`config.mk`:
```
export PLATFORM = ihp-sg13g2
export DESIGN_NAME = reg_writeback_queue
export DESIGN_NICKNAME = d
export VERILOG_FILES = /design/src/rtl/reg_writeback_queue.sv
export SDC_FILE = /design/constraint.sdc
export NUM_CORES = 1
export LEC_CHECK = 0
export BUFFER_PORTS_ARGS = -buffer_cell sg13g2_buf_2
export CAP_MARGIN = 25
export CORE_UTILIZATION = 62
export CTS_BUF_LIST = sg13g2_buf_4 sg13g2_buf_8
export CTS_CLUSTER_DIAMETER = 120
export DETAILED_ROUTE_END_ITERATION = 7
export MAX_ROUTING_LAYER = Metal4
export PLACE_DENSITY = 0.84
export REMOVE_ABC_BUFFERS = 1
export SLEW_MARGIN = 10
export SYNTH_ARGS = -nofsm -noshare
export SYNTH_HDL_FRONTEND = slang
export SYNTH_SLANG_ARGS = --single-unit
```
`constraint.sdc`:
```
create_clock -name clk -period 2.4 [get_ports clk]
set_input_delay 0.48 -clock clk [delete_from_list [all_inputs] [get_ports clk]]
set_output_delay 0.48 -clock clk [all_outputs]
set_load 0.05 [all_outputs]
```
`src/rtl/reg_writeback_queue.sv`:
```
`default_nettype none
// ============================================================================
// Module      : reg_writeback_queue
// Description : In-order result queue feeding the register file write port,
//               with per-register pending mask and youngest-match forwarding.
// Revision    : 1.0 - initial release
// ============================================================================
module reg_writeback_queue #(
    parameter int N     = 32,
    parameter int DEPTH = 4
) (
    input  logic                   clk,
    input  logic                   rst,
    input  logic                   in_valid,
    output logic                   in_ready,
    input  logic [3:0]             in_reg,
    input  logic [N-1:0]           in_data,
    input  logic                   drain_en,
    output logic                   reg_write,
    output logic [3:0]             write_register,
    output logic [N-1:0]           write_data,
    output logic [15:0]            pending,
    input  logic [3:0]             fwd_addr,
    output logic                   fwd_hit,
    output logic [N-1:0]           fwd_data,
    output logic [$clog2(DEPTH):0] count
);

    localparam int c_AW = $clog2(DEPTH);
    localparam int c_CW = c_AW + 1;
    localparam logic [c_CW-1:0] c_FULL = c_CW'(DEPTH);

    logic [3:0]      r_reg   [DEPTH];
    logic [N-1:0]    r_data  [DEPTH];
    logic [DEPTH-1:0] r_valid;
    logic [c_AW-1:0] r_wptr;
    logic [c_AW-1:0] r_rptr;
    logic [c_CW-1:0] r_count;

    logic            w_push;
    logic            w_pop;
    logic            w_nonempty;
    logic [15:0]     w_onehot [DEPTH];
    logic [c_AW-1:0] w_fidx;

    assign w_nonempty = (r_count != '0);
    // Reset gates both handshakes so nothing enters or leaves in a reset cycle.
    assign in_ready   = !rst && (r_count != c_FULL);
    assign reg_write  = !rst && w_nonempty && drain_en;
    assign w_push     = in_valid && in_ready;
    assign w_pop      = reg_write;

    assign write_register = w_nonempty ? r_reg[r_rptr]  : 4'd0;
    assign write_data     = w_nonempty ? r_data[r_rptr] : '0;
    assign count          = r_count;

    for (genvar g = 0; g < DEPTH; g++) begin : g_entry
        assign w_onehot[g] = r_valid[g] ? (16'd1 << r_reg[g]) : 16'd0;
    end

    always_comb begin
        pending = 16'd0;
        for (int i = 0; i < DEPTH; i++) begin
            pending = pending | w_onehot[i];
        end
    end

    // Walk oldest to youngest so the last match seen is the youngest one.
    always_comb begin
        fwd_hit  = 1'b0;
        fwd_data = '0;
        w_fidx   = r_rptr;
        for (int k = 0; k < DEPTH; k++) begin
            w_fidx = r_rptr + c_AW'(k);
            if (r_valid[w_fidx] && (r_reg[w_fidx] == fwd_addr)) begin
                fwd_hit  = 1'b1;
                fwd_data = r_data[w_fidx];
            end
        end
    end

    always_ff @(posedge clk) begin
        if (rst) begin
            r_wptr  <= '0;
            r_rptr  <= '0;
            r_count <= '0;
            r_valid <= '0;
        end else begin
            if (w_push) begin
                r_reg[r_wptr]   <= in_reg;
                r_valid[r_wptr] <= 1'b1;
                r_wptr          <= r_wptr + c_AW'(1);
            end
            if (w_pop) begin
                r_valid[r_rptr] <= 1'b0;
                r_rptr          <= r_rptr + c_AW'(1);
            end
            case ({w_push, w_pop})
                2'b10:   r_count <= r_count + c_CW'(1);
                2'b01:   r_count <= r_count - c_CW'(1);
                default: r_count <= r_count;
            endcase
        end
    end

    // Data RAM carries no reset; stale words are masked by r_valid/r_count.
    always_ff @(posedge clk) begin
        if (w_push) begin
            r_data[r_wptr] <= in_data;
        end
    end

endmodule
`default_nettype wire

```
==> flow_metrics.tcl, run 1 <==
set metrics [dict create \
    fmaxAchievable_mhz 398 \
    grt_max_degree 17 \
    clk_pin_slew_ns 0.03 \
    syn_area_um2 21100 \
    grtUsageTotal_pct 18.0 \
    crit_chain "mux4_1 -> xnor2_1 -> nand2_1 -> nor4_2 -> buf_2 -> buf_8 -> buf_8 -> buf_8 -> nor3_2 -> a221oi_1 -> buf_4" \
    ys_ff_latch 157 \
    antenna_found_initial 0 \
    num_rows 48 \
    worstPathMaxFanout 6 \
    worstSetupPathType "flop to primary output" \
    syn_avg_cell_area_um2 21.0 \
    grt-ovfl-total 0 \
    worst_pin_slew_ns 0.546 \
    violations "fanout limit, setup timing" \
    max_cap_violations 0 \
    clk_latency_ns 0.31 \
    first_pass_iters 4 \
    n_antenna_cell 0 \
    drt_wl_total_um 49200 \
    dp_hpwl_um 33600 \
    largest_register_ffs 128 \
    synth_cells 1005 \
    ys_types 30 \
    cpLargestDelayFamily "buffers and inverters" \
    status "finished, violations left" \
    path_buf_inv 5 \
    drc 0 \
    p_total_mw 9.61 \
    start_util_pct 63.2 \
    synth_largest_area_cell "dfrbpq_1" \
    min_path_type "flop to flop" \
    tap_cells 0 \
    area_growth_pct 25.3 \
    drv_fanout 1 \
    cts_tree "built" \
    numCtsBuffers 49 \
    synth_area_leaders "dfrbpq_1, mux4_1, mux2_1, nor2b_1, a221oi_1" \
    start_kind "flop" \
    drtIter0Drc 869 \
    die_x_um 219 \
    wl_per_cell_um 34.7 \
    finalClockSkew_ns 0.00907 \
    layout.cells.most_common "tiehi" \
    crit_required_ns 1.92 \
    globalplace.congestion 0.662 \
    slew_violations 0 \
    die_y_um 219 \
    drive_above_1_share_pct 23.3 \
    final_cell_mix "tiehi, mux2_1, dfrbpq_1" \
    ioPinCount 134 \
    finish.utilization_pct 79.3 \
    nets 1460 \
    grt_pass1_vias 9800 \
    min_period_ns 2.51 \
    p_leak_nw 684 \
    setup_viol 32 \
    yosysTopAreaCellShare_pct 36.5 \
    cts_root_buf "buf_8" \
    worst_ir_drop_vdd_uv 4560 \
    clkSinkCount 157 \
    cts_max_path_buffers 3 \
    critPathMostFrequentCell "buf_8" \
    synthFlopType "dfrbpq_1" \
    final_antenna_net_count 0 \
    via_per_inst 7.08 \
    fin_ws_ns -0.113 \
    crit_slowest_cell "mux4_1" \
    port_buffers 133 \
    power_density_nw_per_um2 364 \
    fill_cells 1116 \
    ys_warn_count 1 \
    rsz0062_at_grt "yes" \
    num_vias 10000 \
    fin_crit_sh_pct 105 \
    die-area_um2 48200 \
    crit_arrival_ns 2.03 \
    cts_htree_levels 5 \
    cp_slowest_stage_delay_ns 0.28 \
    cp-end-kind "primary output" \
    ys_seq_area_share_pct 36.5 \
    core_area_um2 33400 \
    slew_headroom_pct 78.2 \
    hold_viol 0 \
    grt_pass1_wl_um 73200 \
]
cell type report:
class	instances	area, um^2	share of cell area [%]
Sequential cell	157	7700	29.1
Inverter	75	414	1.56
Timing Repair Buffer	323	3930	14.9
Multi-Input combinational cell	653	12100	45.7
Clock inverter	3	16.3	0.0618
Tie cell	157	1140	4.31
Clock buffer	49	1160	4.37
through the flow:
stage	instance area (um^2)	setup TNS, ns	cells	hold slack, ns	setup WS (ns)
final	26400	-1.59	1417	0.309	-0.113
after global routing	26400	-5.14	1417	0.325	-0.193
after CTS	25900	-1.31	1412	0.309	-0.0777
after detailed placement	23700	-0.135	1333	0.302	-0.0268
after global placement	23700	0	1333	0.296	0.0290
after floorplan	21100	-151.00	1042	0.281	-4.24
where the power goes:
group	switching, mW	internal [mW]
registers	0.460	4.20
clock network	0.858	1.50
logic	1.19	1.40
cells by family after synthesis:
group                  synth area share, %
AO/OA/AOI/OAI                         4.54
flip-flops                            36.5
XOR/XNOR                              1.79
buffers and inverters                 7.36
AND/OR/NAND/NOR                       11.3
multiplexers                          38.5
other                               0.0344
path summary, 6_finish.rpt:
path / depth (start not counted) / slack (ns) / endpoint / startpoint
setup / recovery: 11 / -0.11 / fwd_data[3] / r_rptr[1]
hold / removal: 2 / 0.31 / r_wptr[1] / r_wptr[1]
hold reg to reg: 2 / 0.31 / r_wptr[1] / r_wptr[1]
setup reg to reg: 7 / 0.73 / r_data[2][26] / count[1]
worst min-delay path: stages (launching register included):
cell and delay [ns]:
dfrbpq_1 0.18, nand2_1 0.04, a21oi_1 0.05
per-layer routing:
metal,up-vias,wire length [um],GRT usage (%)
Metal1,4733,-,-
Metal5,-,0,-
Metal3,494,20300,18.8
Metal4,0,2990,0.986
Metal2,4808,25900,33.8
synthesized netlist by cell type (4+ instances only):
cell,n
dfrbpq_1,157
mux2_1,152
mux4_1,141
nor2b_1,80
inv_1,74
buf_1,57
buf_2,47
nor3_1,42
a221oi_1,38
a22oi_1,34
nor4_1,34
nand3_1,33
nand2_1,25
nor2_1,21
xnor2_1,16
xor2_1,10
and2_1,8
buf_4,8
and3_1,6
buf_8,6
a21oi_1,4
timing repair:
item / in CTS / in global routing
endpoints found under the hold margin: 0 / 0
resized for setup: 142 / 58
endpoints found under the setup margin: 48 / 33
pin swaps: 33 / 27
hold buffers: 0 / 0
setup buffers: 27 / 5
Note: power is estimated with default switching activity, not from simulation.
==> run 2: changes to the inputs <==
CAP_MARGIN = 20   (was 25)
MAX_ROUTING_LAYER = unset   (was Metal4)
==> flow_metrics.tcl, run 2 (synthesis results as in run 1) <==
set metrics [dict create \
    status "finished, violations left" \
    violations "fanout limit, setup timing" \
    clk_pin_slew_ns 0.03 \
    worstSetupEndpoint "fwd_data[3]" \
    worst_pin_slew_ns 0.538 \
    wl_per_cell_um 34.4 \
    die_x_um 219 \
    grt_pass1_vias 9773 \
    num_rows 48 \
    grt_max_degree 17 \
    hold_ws_ns 0.310 \
    dp_hpwl_um 33600 \
    hold_viol 0 \
    fin_crit_sh_pct 105 \
    grtUsageTotal_pct 13.0 \
    hold_buffers 0 \
    fill_cells 1129 \
    area_growth_pct 24.6 \
    finalClockSkew_ns 0.0124 \
    final_cell_mix "tiehi, mux2_1, dfrbpq_1" \
    ioPinCount 134 \
    slew_violations 0 \
    p_leak_nw 687 \
    cp-end-kind "primary output" \
    crit_required_ns 1.92 \
    clk_latency_ns 0.32 \
    nets 1463 \
    via_per_inst 7.08 \
    drv_fanout 1 \
    crit_arrival_ns 2.05 \
    worstPathMaxFanout 6 \
    antenna_found_initial 0 \
    fin_ws_ns -0.126 \
    setup_viol 32 \
    finish.utilization_pct 78.8 \
    grt_pass1_wl_um 72900 \
    power_density_nw_per_um2 365 \
    layout.cells.most_common "tiehi" \
    die_y_um 219 \
    r2r_start "count[0]" \
    min_period_ns 2.53 \
    first_pass_iters 4 \
    r2r-end "r_data[2][26]" \
    port_buffers 133 \
    r2r_cells 7 \
    drt_wl_total_um 48900 \
    grt-ovfl-total 0 \
    p_total_mw 9.59 \
    drtIter0Drc 968 \
    globalplace.congestion 0.532 \
    clkSinkCount 157 \
    start_kind "flop" \
    final_antenna_net_count 0 \
    cts_htree_levels 5 \
    fmaxAchievable_mhz 396 \
    min_path_type "flop to flop" \
    slew_headroom_pct 78.6 \
    drive_above_1_share_pct 23.0 \
    max_cap_violations 0 \
    crit_start "r_rptr[1]" \
    rrSetupSlack_ns 0.73 \
    worstSetupPathType "flop to primary output" \
    hp-start "r_wptr[1]" \
    fin_setup_tns_ns -2.11 \
    drc 0 \
    start_util_pct 63.2 \
    numCtsBuffers 49 \
    cts_tree "built" \
    die-area_um2 48200 \
    worst_ir_drop_vdd_uv 4580 \
    largest_register_ffs 128 \
    rsz0062_at_grt "yes" \
    core_area_um2 33400 \
    tap_cells 0 \
    cts_root_buf "buf_8" \
    num_vias 10100 \
    cts_max_path_buffers 3 \
    n_antenna_cell 0 \
]
## run 2: cell types whose count changed in the layout (fill, tap and decap cells not counted), moves of 3 or more
cell    previous run  this run
buf_16             7         3
buf_4             52        56
buf_1             79        82
nor4_1            18        21
nor4_2            18        15
## run 2: cell type report
cell class | count | area (um^2) | share of cell area (%)
clock buffers | 49 | 1160 | 4.40
clock inverters | 3 | 16.3 | 0.0621
inverters | 75 | 410 | 1.56
multi-input cells | 653 | 12000 | 45.8
flip-flops and latches | 157 | 7700 | 29.3
tie cells | 157 | 1140 | 4.34
repair buffers | 326 | 3820 | 14.5
## run 2: repair_timing
item	4_1_cts	5_1_grt
gates resized for setup	142	44
pin swaps	33	26
setup buffers	27	8
endpoints found under the setup margin	48	33
## run 2: worst min path at each step
stage | cells past startpoint | to | slack (ns)
3_5_place_dp | 2 | r_wptr[1] | 0.30
6_report | 2 | r_wptr[1] | 0.31
3_3_place_gp | 2 | r_wptr[1] | 0.30
4_1_cts | 2 | r_wptr[1] | 0.31
5_1_grt | 2 | r_wptr[1] | 0.33
2_1_floorplan | 2 | r_wptr[1] | 0.28
## run 2: where the power goes
group	total [mW]	internal [mW]	switching, mW
clock network	2.36	1.50	0.859
registers	4.66	4.20	0.458
logic	2.58	1.40	1.17
## run 2: metal layers
layer / share of wire, % / wire (um) / up-vias / global-route usage (%)
Metal5: 0.088 / 43 / - / 0
Metal4: 6.5 / 3180 / 2 / 1.01
Metal3: 41 / 20300 / 498 / 19.0
Metal2: 52 / 25400 / 4811 / 33.7
Metal1: - / - / 4739 / -
## run 2: critical path: stages, from the launching register on
cell,delay [ns]
dfrbpq_2,0.27
buf_8,0.11
mux4_1,0.23
xor2_1,0.12
nor4_2,0.21
buf_2,0.16
buf_8,0.10
buf_8,0.08
buf_8,0.06
nor3_2,0.03
a221oi_1,0.17
buf_4,0.19
## run 2: metrics by stage
step	area [um^2]	cells	worst slack, ns
after floorplan	21100	1042	-4.24
after global placement	23700	1333	0.0290
after detailed placement	23700	1333	-0.0268
after CTS	25900	1412	-0.0777
after global routing	26300	1420	-0.235
final	26300	1420	-0.126
==> run 3: changes to the inputs <==
BUFFER_PORTS_ARGS = unset   (was -buffer_cell sg13g2_buf_2)
CORE_UTILIZATION = 55   (was 62)
DONT_BUFFER_PORTS = 1   (was unset)
PLACE_DENSITY = 0.71   (was 0.84)
==> flow_metrics.tcl, run 3 (synthesis results as in run 1) <==
set metrics [dict create \
    status "finished, violations left" \
    violations "fanout limit, setup timing" \
    power_density_nw_per_um2 364 \
    hp-start "rst" \
    num_vias 9147 \
    holdPathStages 1 \
    instances_no_fill 1352 \
    finalClockSkew_ns 0.00534 \
    antenna_found_initial 0 \
    die-area_um2 53300 \
    crit_cells 10 \
    largest_register_ffs 128 \
    num_rows 51 \
    metal4_usage_pct 0.244 \
    min_path_type "input port to flop" \
    critPathMostFrequentCell "buf_8" \
    rrSetupSlack_ns 0.51 \
    grt_pass1_wl_um 68100 \
    crit_slowest_cell "mux4_1" \
    die_x_um 231 \
    placed_area_um2 23200 \
    p_int_mw 7.08 \
    clk_latency_ns 0.31 \
    worst_pin_slew_ns 0.471 \
    start_kind "flop" \
    layout.cells.most_common "tiehi" \
    finish.utilization_pct 69.0 \
    cts_max_path_buffers 3 \
    worstPathMaxFanout 7 \
    grt-ovfl-total 0 \
    metal3WireLength_um 19300 \
    grt_util_metal2_pct 27.2 \
    grt_util_metal3_pct 16.9 \
    core_area_um2 37700 \
    min_to "r_valid[3]" \
    power_switching_mw 2.36 \
    grtUsageTotal_pct 10.8 \
    r2r_start "count[0]" \
    hold_viol 0 \
    cts_tree "built" \
    cp-end-kind "primary output" \
    slew_headroom_pct 81.2 \
    drt_wl_total_um 44900 \
    p_total_mw 9.44 \
    rsz0062_at_grt "yes" \
    fill_cells 1633 \
    wl_per_cell_um 33.2 \
    grt_pass1_vias 9467 \
    clkSinkCount 157 \
    path_buf_inv 4 \
    cts_root_buf "buf_8" \
    r2r_cells 7 \
    crit_arrival_ns 2.00 \
    p_leak_nw 941 \
    dp.cells 1270 \
    wl_metal2_um 24500 \
    fin_ws_ns -0.0801 \
    drc 0 \
    worstSetupPathType "flop to primary output" \
    worst_ir_drop_vdd_uv 6830 \
    final_cell_mix "tiehi, mux2_1, dfrbpq_1" \
    clk_pin_slew_ns 0.03 \
    start_util_pct 56.0 \
    finalInstanceArea_um2 26000 \
    final_antenna_net_count 0 \
    drv_fanout 1 \
    r2r-end "r_data[0][21]" \
    drive_above_1_share_pct 18.6 \
    slew_violations 0 \
    crit_chain "mux4_1 -> xnor2_1 -> nand2_2 -> nor4_2 -> buf_8 -> buf_2 -> buf_8 -> nand3_1 -> a221oi_1 -> buf_4" \
    die_y_um 231 \
    wl_metal4_um 1090 \
    min_period_ns 2.48 \
    setup_viol 18 \
    drtIter0Drc 655 \
    numCtsBuffers 49 \
    crit_required_ns 1.92 \
    p_sw_share_pct 25.0 \
    globalplace.congestion 0.506 \
    via_per_inst 6.77 \
    multi_input_area_um2 12200 \
    fmaxAchievable_mhz 403 \
    ioPinCount 134 \
    grt_max_degree 17 \
    dp_hpwl_um 33300 \
    cts_htree_levels 5 \
    first_pass_iters 5 \
    area_growth_pct 23.1 \
    clock_power_share_pct 24.7 \
    cpLargestDelayFamily "buffers and inverters" \
    cp_slowest_stage_delay_ns 0.26 \
    max_cap_violations 0 \
    combPwrFrac_pct 26.1 \
    tap_cells 0 \
    seqCellArea_um2 7710 \
    nets 1395 \
    port_buffers 0 \
    n_antenna_cell 0 \
    fin_crit_sh_pct 103 \
    busiest_layer "Metal2" \
    power.share.sequential_pct 49.2 \
]
-- run 3: stage by stage --
step	hold slack [ns]	setup WS, ns	TNS (ns)
floorplan	0.281	-4.24	-151.00
global placement	0.293	0.0319	0
detailed placement	0.298	-0.0256	-0.0402
CTS	0.208	-0.0733	-1.23
global route	0.197	-0.191	-4.32
finish	0.227	-0.0801	-0.382
-- run 3: final cells by class --
type | instances | share of cell area [%]
sequential | 157 | 29.7
multi-input combinational | 653 | 46.9
timing repair buffer | 258 | 12.9
clock buffer | 49 | 4.45
clock inverter | 3 | 0.0629
tie | 157 | 4.39
inverter | 75 | 1.59
-- run 3: worst register-to-register path, stage by stage, from the launching register on --
cell and delay [ns]:
dfrbpq_1 0.40, nor2_1 0.11, a21oi_1 0.14, nand2_1 0.18, nor2_1 0.13, nand2_1 0.34
buf_1 0.29, mux2_1 0.19
-- run 3: power groups by stage --
stage | clock (mW) | sequential (mW) | combinational (mW)
6_report | 2.33 | 4.65 | 2.47
5_1_grt | 2.47 | 4.70 | 2.61
4_1_cts | 2.33 | 4.64 | 2.38
3_5_place_dp | 0 | 4.66 | 2.28
3_3_place_gp | 0 | 4.63 | 2.26
2_1_floorplan | 0 | 4.63 | 2.04
-- run 3: per-layer routing --
metal / part of all wire, % / up-vias
Metal1: - / 4604
Metal2: 55 / 4329
Metal3: 43 / 207
Metal4: 2.4 / 7
Metal5: 0.049 / -
-- run 3: what timing repair did --
action | 4_1_cts | 5_1_grt
hold buffers | 0 | 0
resized for setup | 116 | 75
endpoints found under the setup margin | 44 | 49
pin swaps | 32 | 46
setup buffers | 14 | 16
-- run 3: how the worst max path moves through the flow --
| stage | from | end | slack, ns |
|---|---|---|---|
| after floorplan | r_rptr[0] | fwd_data[30] | -4.24 |
| after global placement | flop | fwd_data[2] | 0.03 |
| after CTS | flop | fwd_data[29] | -0.07 |
| final | flop | fwd_data[17] | -0.08 |
| after detailed placement | r_rptr[1] | fwd_data[21] | -0.03 |
| after global routing | flop | fwd_data[12] | -0.19 |
